<file path="src/rtl/riscv_lsu_if.sv">
// riscv_lsu_if: core-side request/response bundle of the riscv_lsu byte-serial
// load/store sequencer. The core drives through master; the sequencer uses slave.
interface riscv_lsu_if #(
  parameter int WORD_LENGTH = 32,
  parameter int ADDR_LENGTH = 32
);
  logic                   req_valid;
  logic                   req_ready;
  logic [ADDR_LENGTH-1:0] addr;
  logic                   write_en;
  logic [WORD_LENGTH-1:0] wdata;
  logic [1:0]             ram_mask_sel;
  logic                   load_unsigned;
  logic                   resp_valid;
  logic [WORD_LENGTH-1:0] rdata;
  logic                   busy;

  modport master (
    output req_valid, addr, write_en, wdata, ram_mask_sel, load_unsigned,
    input  req_ready, resp_valid, rdata, busy
  );

  modport slave (
    input  req_valid, addr, write_en, wdata, ram_mask_sel, load_unsigned,
    output req_ready, resp_valid, rdata, busy
  );
endinterface

</file>
<file path="src/rtl/riscv_lsu.sv">
// riscv_lsu: turns one byte/half/word core request into 1, 2 or 4 little-endian
// byte accesses on a byte-wide BRAM. Define RISCV_LSU_MISALIGN_TRAP_EN to trap misaligned H/W.
module riscv_lsu #(
  parameter int WORD_LENGTH = 32,
  parameter int ADDR_LENGTH = 32
) (
  input  logic                   clk,
  input  logic                   reset,
  riscv_lsu_if.slave             core,
  output logic                   bram_write_en,
  output logic [ADDR_LENGTH-1:0] bram_addr,
  output logic [7:0]             bram_wdata,
  input  logic [7:0]             bram_dout
`ifdef RISCV_LSU_MISALIGN_TRAP_EN
  ,
  output logic                   misalign
`endif
);

  localparam logic [1:0] MASK_B = 2'd0;
  localparam logic [1:0] MASK_H = 2'd1;
  localparam logic [1:0] MASK_W = 2'd2;

  typedef enum logic [1:0] {
    IDLE,
    ACCESS,
    DRAIN,
    RESP
  } state_t;

  state_t                 state;
  state_t                 next_state;
  logic                   accept;
  logic                   misaligned_req;
  logic                   access_done;
  logic [1:0]             req_last_idx;
  logic [1:0]             last_idx;
  logic [1:0]             byte_cnt;
  logic [1:0]             next_cnt;
  logic [1:0]             prev_cnt;
  logic                   is_store;
  logic                   load_unsigned_q;
  logic [WORD_LENGTH-1:0] wdata_sr;
  logic [WORD_LENGTH-1:0] rdata_q;
  logic [WORD_LENGTH-1:0] load_word;
  logic [3:0][7:0]        load_buf;
  logic [3:0][7:0]        assembled;
  logic [7:0]             fill_byte;

  assign accept      = core.req_valid && (state == IDLE);
  assign access_done = (byte_cnt == last_idx);
  assign next_cnt    = byte_cnt + 2'd1;
  assign prev_cnt    = byte_cnt - 2'd1;

  // Index of the last byte of the access; unknown encodings behave as a word.
  always_comb begin
    req_last_idx = 2'd3;
    case (core.ram_mask_sel)
      MASK_B:  req_last_idx = 2'd0;
      MASK_H:  req_last_idx = 2'd1;
      MASK_W:  req_last_idx = 2'd3;
      default: req_last_idx = 2'd3;
    endcase
  end

`ifdef RISCV_LSU_MISALIGN_TRAP_EN
  logic trap_q;

  assign misaligned_req = ((req_last_idx == 2'd1) && core.addr[0]) ||
                          ((req_last_idx == 2'd3) && (core.addr[1:0] != 2'b00));

  always_ff @(posedge clk or posedge reset) begin
    if (reset) begin
      trap_q <= 1'b0;
    end else if (accept) begin
      trap_q <= misaligned_req;
    end
  end

  assign misalign = (state == RESP) && trap_q;
`else
  assign misaligned_req = 1'b0;
`endif

  always_ff @(posedge clk or posedge reset) begin
    if (reset) begin
      state <= IDLE;
    end else begin
      state <= next_state;
    end
  end

  always_comb begin
    next_state = state;
    unique case (state)
      IDLE:    if (accept) next_state = misaligned_req ? RESP : ACCESS;
      ACCESS:  if (access_done) next_state = is_store ? RESP : DRAIN;
      DRAIN:   next_state = RESP;
      RESP:    next_state = IDLE;
      default: next_state = IDLE;
    endcase
  end

  // The final byte arrives in DRAIN straight from the BRAM, so it bypasses load_buf
  // and also supplies the sign for the upper bytes.
  always_comb begin
    assembled           = load_buf;
    assembled[last_idx] = bram_dout;
    fill_byte           = load_unsigned_q ? 8'h00 : {8{bram_dout[7]}};
    for (int k = 0; k < 4; k++) begin
      if (k > int'(last_idx)) assembled[k] = fill_byte;
    end
    load_word = assembled;
  end

  // BRAM outputs are registered so reset clears them immediately; each ACCESS
  // cycle already presents the address/byte prepared on the previous edge.
  always_ff @(posedge clk or posedge reset) begin
    if (reset) begin
      bram_write_en   <= 1'b0;
      bram_addr       <= '0;
      bram_wdata      <= '0;
      byte_cnt        <= '0;
      last_idx        <= '0;
      is_store        <= 1'b0;
      load_unsigned_q <= 1'b0;
      wdata_sr        <= '0;
      load_buf        <= '0;
      rdata_q         <= '0;
    end else begin
      unique case (state)
        IDLE: begin
          if (accept) begin
            is_store        <= core.write_en;
            load_unsigned_q <= core.load_unsigned;
            last_idx        <= req_last_idx;
            byte_cnt        <= '0;
            wdata_sr        <= core.wdata >> 8;
            if (!misaligned_req) begin
              bram_addr     <= core.addr;
              bram_wdata    <= core.wdata[7:0];
              bram_write_en <= core.write_en;
            end
          end
        end
        ACCESS: begin
          if (!is_store && (byte_cnt != 2'd0)) begin
            load_buf[prev_cnt] <= bram_dout;
          end
          if (access_done) begin
            bram_write_en <= 1'b0;
          end else begin
            byte_cnt   <= next_cnt;
            bram_addr  <= bram_addr + ADDR_LENGTH'(1);
            bram_wdata <= wdata_sr[7:0];
            wdata_sr   <= wdata_sr >> 8;
          end
        end
        DRAIN: begin
          rdata_q <= load_word;
        end
        RESP: begin
        end
        default: begin
        end
      endcase
    end
  end

  assign core.req_ready  = (state == IDLE);
  assign core.busy       = (state != IDLE);
  assign core.resp_valid = (state == RESP);
  assign core.rdata      = rdata_q;

endmodule

</file>
<file path="src/flat_wrapper.sv">
// flat-port wrapper written by rule: the top's interface ports become plain ports
module riscv_lsu_flat 
#(
  parameter int WORD_LENGTH = 32,
  parameter int ADDR_LENGTH = 32
)
  (clk, reset, bram_write_en, bram_addr, bram_wdata, bram_dout, core_req_valid, core_addr, core_write_en, core_wdata, core_ram_mask_sel, core_load_unsigned, core_req_ready, core_resp_valid, core_rdata, core_busy);
  riscv_lsu_if #(.WORD_LENGTH(WORD_LENGTH), .ADDR_LENGTH(ADDR_LENGTH)) core_i ();
  input  logic clk;
  input  logic reset;
  output logic bram_write_en;
  output logic [ADDR_LENGTH-1:0] bram_addr;
  output logic [7:0] bram_wdata;
  input  logic [7:0] bram_dout;
  input wire logic [$bits(core_i.req_valid)-1:0] core_req_valid;
  input wire logic [$bits(core_i.addr)-1:0] core_addr;
  input wire logic [$bits(core_i.write_en)-1:0] core_write_en;
  input wire logic [$bits(core_i.wdata)-1:0] core_wdata;
  input wire logic [$bits(core_i.ram_mask_sel)-1:0] core_ram_mask_sel;
  input wire logic [$bits(core_i.load_unsigned)-1:0] core_load_unsigned;
  output wire logic [$bits(core_i.req_ready)-1:0] core_req_ready;
  output wire logic [$bits(core_i.resp_valid)-1:0] core_resp_valid;
  output wire logic [$bits(core_i.rdata)-1:0] core_rdata;
  output wire logic [$bits(core_i.busy)-1:0] core_busy;
  assign core_i.req_valid = core_req_valid;
  assign core_i.addr = core_addr;
  assign core_i.write_en = core_write_en;
  assign core_i.wdata = core_wdata;
  assign core_i.ram_mask_sel = core_ram_mask_sel;
  assign core_i.load_unsigned = core_load_unsigned;
  assign core_req_ready = core_i.req_ready;
  assign core_resp_valid = core_i.resp_valid;
  assign core_rdata = core_i.rdata;
  assign core_busy = core_i.busy;
  riscv_lsu #(.WORD_LENGTH(WORD_LENGTH), .ADDR_LENGTH(ADDR_LENGTH)) u_core (.clk(clk), .reset(reset), .core(core_i), .bram_write_en(bram_write_en), .bram_addr(bram_addr), .bram_wdata(bram_wdata), .bram_dout(bram_dout));
endmodule
</file>
<file path="config.mk">
export PLATFORM = asap7
export DESIGN_NAME = riscv_lsu_flat
export DESIGN_NICKNAME = d
export VERILOG_FILES = /design/src/rtl/riscv_lsu_if.sv /design/src/rtl/riscv_lsu.sv /design/src/flat_wrapper.sv
export SDC_FILE = /design/constraint.sdc
export NUM_CORES = 1
export LEC_CHECK = 0
export BUFFER_PORTS_ARGS = -buffer_cell BUFx2_ASAP7_75t_R
export CORE_AREA = 1 1 18.9 19.1
export CORNER = BC
export DETAILED_ROUTE_END_ITERATION = 10
export DIE_AREA = 0 0 19.9 20.1
export HOLD_SLACK_MARGIN = 2.0
export PLACE_DENSITY_LB_ADDON = 0.25
export SETUP_SLACK_MARGIN = 5.0
export SLEW_MARGIN = 25
export SYNTH_ARGS = -nofsm -noshare
export SYNTH_HDL_FRONTEND = slang
export SYNTH_SLANG_ARGS = --single-unit
</file>
<file path="constraint.sdc">
# times in ps, capacitances in fF
create_clock -name clk -period 466 [get_ports clk]
set_input_delay 93.2 -clock clk [delete_from_list [all_inputs] [get_ports clk]]
set_output_delay 93.2 -clock clk [all_outputs]
set_load 5 [all_outputs]
</file>
# Word-level counts from Yosys, hierarchy flattened
# Cells that the tools add are included.
# W data, S select, Z words.
[word_totals]
in_bits = 79
output_inout_bits = 76
elab_cells = 77
register_bits = 145
[op_classes]
add_sub_neg = 3
eq_ne = 8
mux = 30
n_reduce_logical = 15
n_lt_le_gt_ge = 7
[op_table]
columns = ["cell", "count"]
rows = [
  ["$mux W32", 4],
  ["$pmux W32 S2", 2],
  ["$bwmux W32", 2],
  ["$mux W8", 8],
  ["$add A32 B1 Y32 const B", 1],
  ["$demux W8 S2", 2],
  ["$pmux W8 S2", 1],
  ["$mux W2", 4],
  ["$pmux W2 S2", 2],
  ["$pmux W2 S4", 1],
  ["$lt A2 B3 Y1 const B", 2],
  ["$reduce_and A2 Y1", 3],
  ["$reduce_and A3 Y1", 2],
  ["$reduce_bool A2 Y1", 3],
  ["$eq A2 B1 Y1 const B", 2],
  ["$eq A2 B2 Y1 const B", 2],
  ["$ge A2 B1 Y1 const B", 2],
  ["$gt A2 B2 Y1 const A", 2],
  ["$logic_and A1 B1 Y1", 4],
  ["$logic_not A2 Y1", 2],
  ["$ne A2 B1 Y1 const B", 2],
  ["$mux W1", 3],
  ["$add A2 B1 Y2 const B", 1],
  ["$eq A2 B2 Y1", 1],
  ["5 further kinds", 5],
]

# Longest topological paths before layout
# Gate-level depths: netlist (run 1).
[logic_depth]
depth_word = 6
ltp_mapped = 7
ltp_nobuf = 6

# Worst setup path before layout (run 1)
# OpenSTA, ideal clock, no wires.
[synth_timing]
path_kind = "register to register"
from = "register u_core.bram_addr[4]"
to = "register u_core.bram_addr[21]"
period_less_slack_ps = 233.3
path_buffers = 2
arrival_time_ps = 217.7
setup_ps = 15.6
setup_slack_ps = 232.7
path_stages_with_launch = 8
required_ps = 450.4
path_cell_list = "DFFASRHQNx1 OR5x1 BUFx3 OR5x1 BUFx2 OR3x1 AO21x1 AOI22x1"
[synth_via]
elab_chain_cells = 3
[synth_rtl]
columns = ["element", "line", "source"]
rows = [
  ["from (decl)", "riscv_lsu.sv:11", "output logic [ADDR_LENGTH-1:0] bram_addr,"],
  ["from (signal assigned)", "riscv_lsu.sv:140", "bram_addr <= core.addr;"],
  ["from (signal assigned)", "riscv_lsu.sv:154", "bram_addr <= bram_addr + ADDR_LENGTH'(1);"],
  ["$add A32 B1 Y32", "riscv_lsu.sv:154", ""],
  ["$mux W32", "riscv_lsu.sv:150", "if (access_done) begin"],
  ["$pmux W32 S2", "riscv_lsu.sv:131", "unique case (state)"],
]
# No other way between the ends. The select of a mux whose other input is x is not followed.
# A chain may end at the register's enable or synchronous reset.

# Worst setup path in the final report (run 1)
[layout_timing]
from = "register u_core.state[0]"
to = "register u_core.wdata_sr[0]"
[layout_via]
elab_chain_cells = 4
elab_cells_between_ends = 8
cone_classes = "3 x eq/ne; 1 x mux; 4 x reduce/logical"
[layout_rtl]
columns = ["element", "line", "source"]
rows = [
  ["from (decl)", "riscv_lsu.sv:31", "state_t state;"],
  ["from (signal assigned)", "riscv_lsu.sv:89", "state <= next_state;"],
  ["$logic_not A2 Y1", "riscv_lsu.sv:50, riscv_lsu.sv:131", ""],
  ["$logic_and A1 B1 Y1", "riscv_lsu.sv:50", "assign accept = core.req_valid && (state == IDLE);"],
  ["$ne A2 B1 Y1 (no source line)", "-", ""],
  ["$reduce_and A3 Y1 (no source line)", "-", ""],
  ["to (signal assigned)", "riscv_lsu.sv:138", "wdata_sr <= core.wdata >> 8;"],
  ["to (signal assigned)", "riscv_lsu.sv:156", "wdata_sr <= wdata_sr >> 8;"],
  ["to (decl)", "riscv_lsu.sv:43", "logic [WORD_LENGTH-1:0] wdata_sr;"],
]
# Several ways; a longest one is shown, not always the timed one.

==> run_results.csv, run 1 <==
group,metric,value,unit
clock_network,cts_buffers,17,
pwr,leakagePower,58.54,nW
synthesis,synth_top_area_frac,0.4856,
synthesis,synth_ff_type,"DFFASRHQNx1",
timing,fin_crit_sh,0.6884,
placement,port_buffers,154,
worst_setup_path,arrival,367,ps
synthesis,syn_area_per_cell,0.1445,sq um
timing,finalClockSkew,4.391,ps
hold_path,hold_class,"reg -> reg",
cells_and_area,drive_gt1_frac,0.3447,
synthesis,synth_top_area_cell,"DFFASRHQNx1",
placement,place_hpwl,1720,um
route,vias_per_cell,6.813,
floorplanning,fp.dieH,20.10,um
route,drc,0,
clock_network,clockBufferDepth,2,
worst_setup_path,endpoint_kind,"flop",
global_routing,grt_pass1_vias,6791,
pwr,power,0.002922,W
clock_network,cts_resized,0,
worst_setup_path,rrSetupSlack,145,ps
timing,setup_viol,0,
worst_setup_path,path_max_fanout,51,
floorplanning,core,318.5,sq um
clock_network,cts_tree,"built",
floorplanning,initial_utilization,0.3162,
clock_network,postCtsSetupBuffers,0,
route,wire_per_inst,2.204,um
timing,fmax,3.117,GHz
clock_network,clock-sinks,129,
worst_setup_path,worstSetupStartpointType,"flop",
route,drtPass1Iterations,4,
global_routing,grt_pass1_wl,3685,um
timing,setup_slack,145.2,ps
cells_and_area,final_common_cell,"BUFx2",
global_routing,grt_max_degree,79,
synthesis,synth_area_leaders,"DFFASRHQNx1 49%, NAND2x1 6.2%, OA21x2 6.1%",
synthesis,ys_seq_elements,129,
cells_and_area,n_antenna_cell,0,
placement,place_inst,1068,
timing,setup_tns,0,ps
route,ant_nets,0,
clock_network,cts_hold_buf,0,
floorplanning,ios,155,
cells_and_area,final_cell_mix,"155 x BUFx2, 129 x DFFASRHQNx1, 129 x TIEHIx1",
worst_setup_path,crit_type,"reg -> reg",
global_routing,grtUsageTotal,0.07342,
timing,slew_headroom,0.3130,
flow_run,maxCapViolations,0,
clock_network,ctsRootBufferMaster,"BUFx4",
route,wl,2427,um
synthesis,yosys_warnings,1,
floorplanning,placementRows,66,
timing,whs,38.39,ps
synthesis,synth-async-reset-ratio,1.000,
synthesis,synth_seq_area_share,0.4856,
cells_and_area,areaGrowthSynthToFinish,22.99,%
synthesis,syn_area,100.7,sq um
pwr,power_density,23590,mW/mm^2
timing,hold_violations,0,
timing,final.min_clock_period,320.8,ps
placement,pre_cts_slack,146.8,ps
cells_and_area,fillCellCount,1644,
timing,maxSlewViolCount,0,
timing,rsz0062_at_grt,"no",
cells_and_area,final_cells,1101,
placement,place.gp.congestion,0.5355,
pwr,vdd.ir_drop.worst,5.521,mV
synthesis,ys_types,27,
cells_and_area,fin_nets,1035,
worst_setup_path,crit_required,513,ps
timing,tightest_slew,219.8,ps
status,status,"finished, final reports clean",
clock_network,htreeDepth,4,
floorplanning,die-area,400.0,sq um
global_routing,grt_overflow,0,
clock_network,insertion_delay,63,ps
route,via_count,7501,
synthesis,netlist_instances,697,
clock_network,clk_pin_slew_worst_paths,12,ps
route,drtIter0Drc,153,
floorplanning,die_x,19.90,um
## sequential cells by signal, indices dropped and copies added, names as in the netlist
signal                  flops
u_core.bram_addr           32
u_core.bram_wdata           8
u_core.bram_write_en        1
u_core.byte_cnt             2
u_core.core.rdata          32
u_core.is_store             1
u_core.last_idx             2
u_core.load_buf            24
u_core.load_unsigned_q      1
u_core.state                2
u_core.wdata_sr            24
## critical path: stages, from the launching register on
cell	delay, ps
DFFASRHQNx1	74
INVx1	32
OA211x2	45
OR2x2	65
OA211x2	61
AOI21x1	10
## stage by stage
step / instance area, sq um / util
4_1_cts: 123.5 / 0.3879
3_3_place_gp: 118.6 / 0.3722
6_report: 123.9 / 0.3889
5_1_grt: 123.9 / 0.3889
2_1_floorplan: 106.3 / -
3_5_place_dp: 118.6 / 0.3722
## synth_stat cells (27+ instances only)
cell and count:
OA211x2 39, AO21x1 50, NAND2x1 71, OR3x1 28, INVx1 99, OAI21x1 27
AOI22x1 27, OA21x2 60, BUFx2 46, DFFASRHQNx1 129, AOI21x1 30
## power breakdown
| group | leakage (nW) | switching (W) | internal, W |
|---|---|---|---|
| registers | 15.4 | 0.000187 | 0.000744 |
| logic | 38.6 | 0.000868 | 0.000681 |
| clock network | 4.50 | 0.000189 | 0.000253 |
## area by class of cell
type,instances,area (sq um),share of cell area
clock buffers,21,4.024,0.03249
clock inverters,11,0.9623,0.007769
inverters,99,4.359,0.03520
multi-input cells,420,44.02,0.3554
flip-flops and latches,129,48.90,0.3948
well taps,132,3.849,0.03108
tie cells,129,5.642,0.04556
repair buffers,160,12.10,0.09770
## path summary, 6_finish.rpt
check / from / endpoint / cells after the start
worst min-delay path: u_core.wdata_sr[5]$_DFFE_PP0P_ / u_core.wdata_sr[5]$_DFFE_PP0P_ / 1
worst max-delay path: u_core.state[0]$_DFFE_PP0P_ / u_core.wdata_sr[0]$_DFFE_PP0P_ / 5
max in group asynchronous: reset / u_core.load_buf[11]$_DFFE_PP0P_ / 3
worst max register to register: u_core.state[0]$_DFFE_PP0P_ / u_core.wdata_sr[0]$_DFFE_PP0P_ / 5
worst min register to register: u_core.wdata_sr[5]$_DFFE_PP0P_ / u_core.wdata_sr[5]$_DFFE_PP0P_ / 1
min in group asynchronous: reset / u_core.wdata_sr[23]$_DFFE_PP0P_ / 2
## layer usage
metal	wire length, um	track usage	vias to the layer above
M4	218	0.02293	89
M5	88	0.02324	0
M2	956	0.1725	4211
M3	1164	0.1418	422
M6	0	0	0
M1	-	-	2779
M7	0	0	-
## cells by family after synthesis
family	count (synthesis)	synth area share
AOI/OAI and AO/OA	261	0.2926
other	1	0.0004343
buffers and inverters	147	0.07804
DFF	129	0.4856
xor gates and xnor gates	2	0.003185
and+or+nand+nor	157	0.1401
Note: power is estimated with default switching activity, not from simulation.
==> run 2: changes to the inputs <==
==> constraint.sdc (replaced) <==
# times in ps, capacitances in fF
create_clock -name clk -period 325 [get_ports clk]
set_input_delay 65 -clock clk [delete_from_list [all_inputs] [get_ports clk]]
set_output_delay 65 -clock clk [all_outputs]
set_load 5 [all_outputs]
==> run 2 against run 1 <==
  * Sequential cell count unchanged
  * Setup slack worse by 110 ps
  * Final cell count grew 0.64%
  * Critical path type is now reg -> out
  * Highest routed layer unchanged
==> run_results.csv, run 2 (synthesis results as in run 1) <==
group,metric,value,unit
timing,maxSlewViolCount,0,
timing,finalClockSkew,5.586,ps
timing,fmax,3.496,GHz
global_routing,gr-usage-m2,0.1787,
pwr,leakagePower,59.44,nW
clock_network,ctsRootBufferMaster,"BUFx4",
timing,slew_headroom,0.5330,
route,dr_wl_m3,1150,um
worst_setup_path,worstPathCellList,"NAND2x1, INVx1, BUFx2",
placement,place.gp.congestion,0.5285,
timing,hold_violations,0,
clock_network,cts_resized,0,
timing,tightest_slew,149.4,ps
route,vias_per_cell,6.776,
clock_network,clockBufferDepth,2,
cells_and_area,final_common_cell,"BUFx2",
floorplanning,placementRows,66,
route,wl_m4,232,um
worst_setup_path,path_max_fanout,11,
worst_setup_path,cp_slowest_cell,"DFFASRHQNx1",
timing,setup_tns,0,ps
global_routing,grt_pass1_vias,7032,
global_routing,grt_max_degree,70,
route,ant_nets,0,
worst_setup_path,endpoint_kind,"output pin",
cells_and_area,fin_nets,1042,
pwr,vdd.ir_drop.worst,8.156,mV
worst_setup_path,crit_type,"reg -> out",
floorplanning,die_x,19.90,um
worst_setup_path,rrSetupSlack,65,ps
worst_setup_path,arrival,221,ps
global_routing,grt_use_m3,0.1412,
worst_setup_path,worstSetupStartpointType,"flop",
route,wire_per_inst,2.199,um
status,status,"finished, final reports clean",
clock_network,htreeDepth,4,
timing,rsz0062_at_grt,"no",
global_routing,grt_overflow,0,
timing,setup_viol,0,
clock_network,clock-sinks,129,
flow_run,maxCapViolations,0,
floorplanning,die-area,400.0,sq um
cells_and_area,fillCellCount,1676,
cells_and_area,n_antenna_cell,0,
timing,fin_crit_sh,0.8800,
timing,final.min_clock_period,286.0,ps
floorplanning,core,318.5,sq um
clock_network,clk_pin_slew_worst_paths,12,ps
pwr,internal_power,0.002426,W
cells_and_area,final_cell_mix,"155 x BUFx2, 129 x DFFASRHQNx1, 129 x TIEHIx1",
route,m2Wirelength,972,um
pwr,comb_power_share,0.531,
global_routing,grtUsageTotal,0.07420,
route,drtPass1Iterations,3,
floorplanning,fp.dieH,20.10,um
timing,whs,12.40,ps
floorplanning,ios,155,
clock_network,cts_tree,"built",
pwr,power_density,33840,mW/mm^2
route,via_count,7508,
pwr,seqPwrFrac,0.314,
worst_setup_path,cpPeakStageDelay,72,ps
global_routing,grt_pass1_wl,3768,um
worst_setup_path,crit_required,260,ps
cells_and_area,drive_gt1_frac,0.3494,
pwr,pwr-share-clk,0.155,
global_routing,grt_use_m4,0.02451,
cells_and_area,areaGrowthSynthToFinish,23.80,%
clock_network,cts_buffers,17,
clock_network,insertion_delay,64,ps
placement,port_buffers,154,
pwr,p_switching,0.001793,W
hold_path,hold_class,"in -> async",
route,drtIter0Drc,150,
global_routing,busiest_layer,"M2",
route,wl,2436,um
clock_network,cts_hold_buf,0,
route,drc,0,
placement,place_hpwl,1721,um
floorplanning,initial_utilization,0.3162,
clock_network,postCtsSetupBuffers,0,
pwr,switching_share,0.4249,
-- run 2: changes by cell type in the layout (fill, tap and decap cells not counted) --
cell	change
BUFx6f	+5
BUFx3	+3
INVx4	-1
BUFx12	+1
BUFx16f	-1
-- run 2: final timing paths --
check,startpoint,end,depth (start not counted)
max,u_core.state[1]$_DFFE_PP0P_,core_req_ready,3
min,reset,u_core.core.rdata[20]$_DFFE_PP0P_,2
max reg2reg,u_core.state[1]$_DFFE_PP0P_,u_core.wdata_sr[14]$_DFFE_PP0P_,5
min reg2reg,u_core.core.rdata[9]$_DFFE_PP0P_,u_core.core.rdata[9]$_DFFE_PP0P_,1
max in group asynchronous,reset,u_core.bram_addr[21]$_DFFE_PP0P_,3
min in group clk,core_wdata[26],u_core.wdata_sr[18]$_DFFE_PP0P_,2
-- run 2: stage by stage --
step,setup WS [ps],std cells,area [sq um],utilization,total power (W)
floorplan,19.98,825,106.3,-,0.003201
global placement,64.86,1076,119.5,0.3753,0.003583
detailed placement,61.06,1076,119.5,0.3753,0.003589
CTS,36.34,1108,124.7,0.3914,0.004241
global route,26.57,1108,124.7,0.3914,0.004377
finish,38.98,1108,124.7,0.3914,0.004219
-- run 2: power by group through the flow --
stage	combinational, W	clock, W	sequential, W
2_1_floorplan	0.00189	0	0.00131
3_3_place_gp	0.00224	0	0.00134
3_5_place_dp	0.00225	0	0.00134
4_1_cts	0.00226	0.000660	0.00133
5_1_grt	0.00235	0.000680	0.00134
6_report	0.00224	0.000653	0.00132
-- run 2: area by class of cell --
type                       count  area [sq um]  area share
inverter                      99         4.359     0.03497
clock inverter                10        0.8748    0.007017
clock buffer                  22         4.257     0.03415
timing repair buffer         167         12.77      0.1024
multi-input combinational    420         44.02      0.3531
tap                          132         3.849     0.03087
tie                          129         5.642     0.04526
sequential                   129         48.90      0.3922
-- run 2: critical path: cells and delay by family, from the launching register on --
family | cells | cell delay [ps]
flip-flops | 1 | 72
buffers and inverters | 2 | 56
AND/OR/NAND/NOR | 1 | 28
-- run 2: layer usage --
layer	vias up	share of wire
M4	84	0.095
M6	0	0
M1	2793	-
M7	-	0
M2	4244	0.40
M3	387	0.47
M5	0	0.034
==> run 3: changes to the inputs <==
--- a/config.mk
+++ b/config.mk
@@ -6,12 +6,12 @@
 export NUM_CORES = 1
 export LEC_CHECK = 0
 export BUFFER_PORTS_ARGS = -buffer_cell BUFx2_ASAP7_75t_R
-export CORE_AREA = 1 1 18.9 19.1
+export CORE_AREA = 1 1 18.4 18.6
 export CORNER = BC
 export DETAILED_ROUTE_END_ITERATION = 10
-export DIE_AREA = 0 0 19.9 20.1
+export DIE_AREA = 0 0 19.4 19.6
 export HOLD_SLACK_MARGIN = 2.0
-export PLACE_DENSITY_LB_ADDON = 0.25
+export PLACE_DENSITY_LB_ADDON = 0.05
 export SETUP_SLACK_MARGIN = 5.0
 export SLEW_MARGIN = 25
 export SYNTH_ARGS = -nofsm -noshare
==> run 3 against run 2 <==
  * Routed wire length rose by 2.2%
  * Non-clock buffer count increased by 2
  * Utilization increased by 2.5 points
  * Via count up 1.1%
  * Global-route usage up 0.57 points
  * Combinational power about the same
  * Register-to-register slack improved by 3 ps
  * Die area fell by 4.9%
  * Sequential power barely moved
  * Setup slack lost 1.4 ps
  * Power fell by 0.32%
  * Critical endpoint unchanged
  * Largest cell class unchanged
  * Largest power group unchanged
  * Highest routed layer unchanged
==> run_results.csv, run 3 (synthesis results as in run 1) <==
group,metric,value,unit
status,status,"finished, final reports clean",
worst_setup_path,worstSetupStartpointType,"flop",
worst_setup_path,cp.buffers_inverters,2,
route,drc,0,
cells_and_area,n_antenna_cell,0,
global_routing,grt_max_degree,47,
timing,whs,15.25,ps
clock_network,cts_resized,0,
floorplanning,fp.dieH,19.60,um
global_routing,grt_pass1_vias,6973,
timing,slew_headroom,0.6414,
worst_setup_path,cpPeakStageDelay,71,ps
floorplanning,ios,155,
floorplanning,die_x,19.40,um
global_routing,grt_overflow,0,
cells_and_area,drive_gt1_frac,0.3507,
placement,place_hpwl,1774,um
clock_network,clk_pin_slew_worst_paths,13,ps
cells_and_area,fillCellCount,1625,
worst_setup_path,worstPathCellList,"NAND2x1, INVx1, BUFx2",
clock_network,postCtsSetupBuffers,0,
timing,rsz0062_at_grt,"no",
clock_network,insertion_delay,63,ps
route,vias_per_cell,6.863,
global_routing,grtUsageTotal,0.07993,
worst_setup_path,critPathTopFamily,"flip-flops",
floorplanning,initial_utilization,0.3362,
pwr,power_density,33730,mW/mm^2
worst_setup_path,crit_type,"reg -> out",
timing,maxSlewViolCount,0,
route,via_count,7590,
clock_network,cts_buffers,17,
cells_and_area,final_cell_mix,"154 x BUFx2, 129 x DFFASRHQNx1, 129 x TIEHIx1",
global_routing,grt_pass1_wl,3841,um
floorplanning,placementRows,64,
pwr,leakagePower,59.28,nW
route,wl_m4,155,um
flow_run,maxCapViolations,0,
worst_setup_path,cp_slowest_cell,"DFFASRHQNx1",
clock_network,clock-sinks,129,
clock_network,cts_hold_buf,0,
clock_network,cts_tree,"built",
clock_network,ctsRootBufferMaster,"BUFx4",
route,wl,2490,um
worst_setup_path,path_max_fanout,11,
route,drtPass1Iterations,3,
timing,fmax,3.479,GHz
timing,final.min_clock_period,287.5,ps
route,m2Wirelength,1037,um
placement,place.gp.congestion,0.5279,
timing,finalClockSkew,4.127,ps
route,ant_nets,0,
route,dr_wl_m3,1209,um
hold_path,hold_class,"in -> async",
timing,hold_violations,0,
timing,fin_crit_sh,0.8845,
cells_and_area,final_common_cell,"BUFx2",
floorplanning,die-area,380.2,sq um
worst_setup_path,arrival,222,ps
worst_setup_path,crit_required,260,ps
worst_setup_path,endpoint_kind,"output pin",
route,drtIter0Drc,185,
placement,port_buffers,154,
floorplanning,core,299.5,sq um
timing,setup_tns,0,ps
pwr,vdd.ir_drop.worst,7.534,mV
cells_and_area,fin_nets,1044,
route,wire_per_inst,2.251,um
clock_network,htreeDepth,4,
cells_and_area,areaGrowthSynthToFinish,23.82,%
timing,setup_viol,0,
clock_network,clockBufferDepth,2,
timing,tightest_slew,114.7,ps
==> run 3: cell count changes in the layout (fill, tap and decap cells not counted), sizes merged <==
cell     previous run  this run
INV               109       111
CKINVDC             0         1
BUF               189       188
==> run 3: area by class of cell <==
cell class	count	area [sq um]	area share
well taps	128	3.732	0.02993
repair buffers	169	12.83	0.1029
inverters	99	4.359	0.03496
clock buffers	19	3.776	0.03029
tie cells	129	5.642	0.04525
multi-input cells	420	44.02	0.3530
clock inverters	13	1.429	0.01146
flip-flops and latches	129	48.90	0.3922
==> run 3: path summary, 6_finish.rpt <==
| kind | from | end | slack, ps | cells past startpoint |
|---|---|---|---|---|
| max | u_core.state[1]$_DFFE_PP0P_ | core_req_ready | 38 | 3 |
| min | reset | u_core.wdata_sr[19]$_DFFE_PP0P_ | 15 | 2 |
| max reg2reg | u_core.state[1]$_DFFE_PP0P_ | u_core.bram_wdata[0]$_DFFE_PP0P_ | 68 | 5 |
| min reg2reg | u_core.wdata_sr[4]$_DFFE_PP0P_ | u_core.wdata_sr[4]$_DFFE_PP0P_ | 38 | 1 |
| max in group asynchronous | reset | u_core.bram_addr[18]$_DFFE_PP0P_ | 225 | 3 |
| min in group clk | core_addr[5] | u_core.bram_addr[5]$_DFFE_PP0P_ | 15 | 3 |
==> run 3: where the power goes <==
| part | switching [W] | internal, W | total [W] |
|---|---|---|---|
| Clock | 0.000285 | 0.000351 | 0.000636 |
| Combinational | 0.00127 | 0.000971 | 0.00225 |
| Sequential | 0.000257 | 0.00107 | 0.00132 |
==> run 3: layer usage <==
layer / up-vias / share of wire / track usage
M7: - / 0 / 0
M6: 0 / 0 / 0
M5: 0 / 0.035 / 0.02312
M4: 97 / 0.062 / 0.02394
M3: 348 / 0.49 / 0.1581
M2: 4348 / 0.42 / 0.1857
M1: 2797 / - / -
==> run 3: worst register-to-register path: cells and delay by family, from the launching register on <==
family | cells | stage delay (ps)
AOI/OAI and AO/OA | 3 | 103
and+or+nand+nor | 1 | 40
buffers and inverters | 1 | 29
DFF | 1 | 71
==> run 3: through the flow <==
| stage | cells | total power, W | cell area [sq um] | setup slack, ps | util |
|---|---|---|---|---|---|
| 2_1_floorplan | 825 | 0.003201 | 106.3 | 19.98 | - |
| 3_3_place_gp | 1074 | 0.003599 | 119.5 | 65.98 | 0.3989 |
| 3_5_place_dp | 1074 | 0.003599 | 119.5 | 63.85 | 0.3989 |
| 4_1_cts | 1106 | 0.004238 | 124.7 | 35.99 | 0.4163 |
| 5_1_grt | 1106 | 0.004364 | 124.7 | 29.27 | 0.4163 |
| 6_report | 1106 | 0.004206 | 124.7 | 37.54 | 0.4163 |
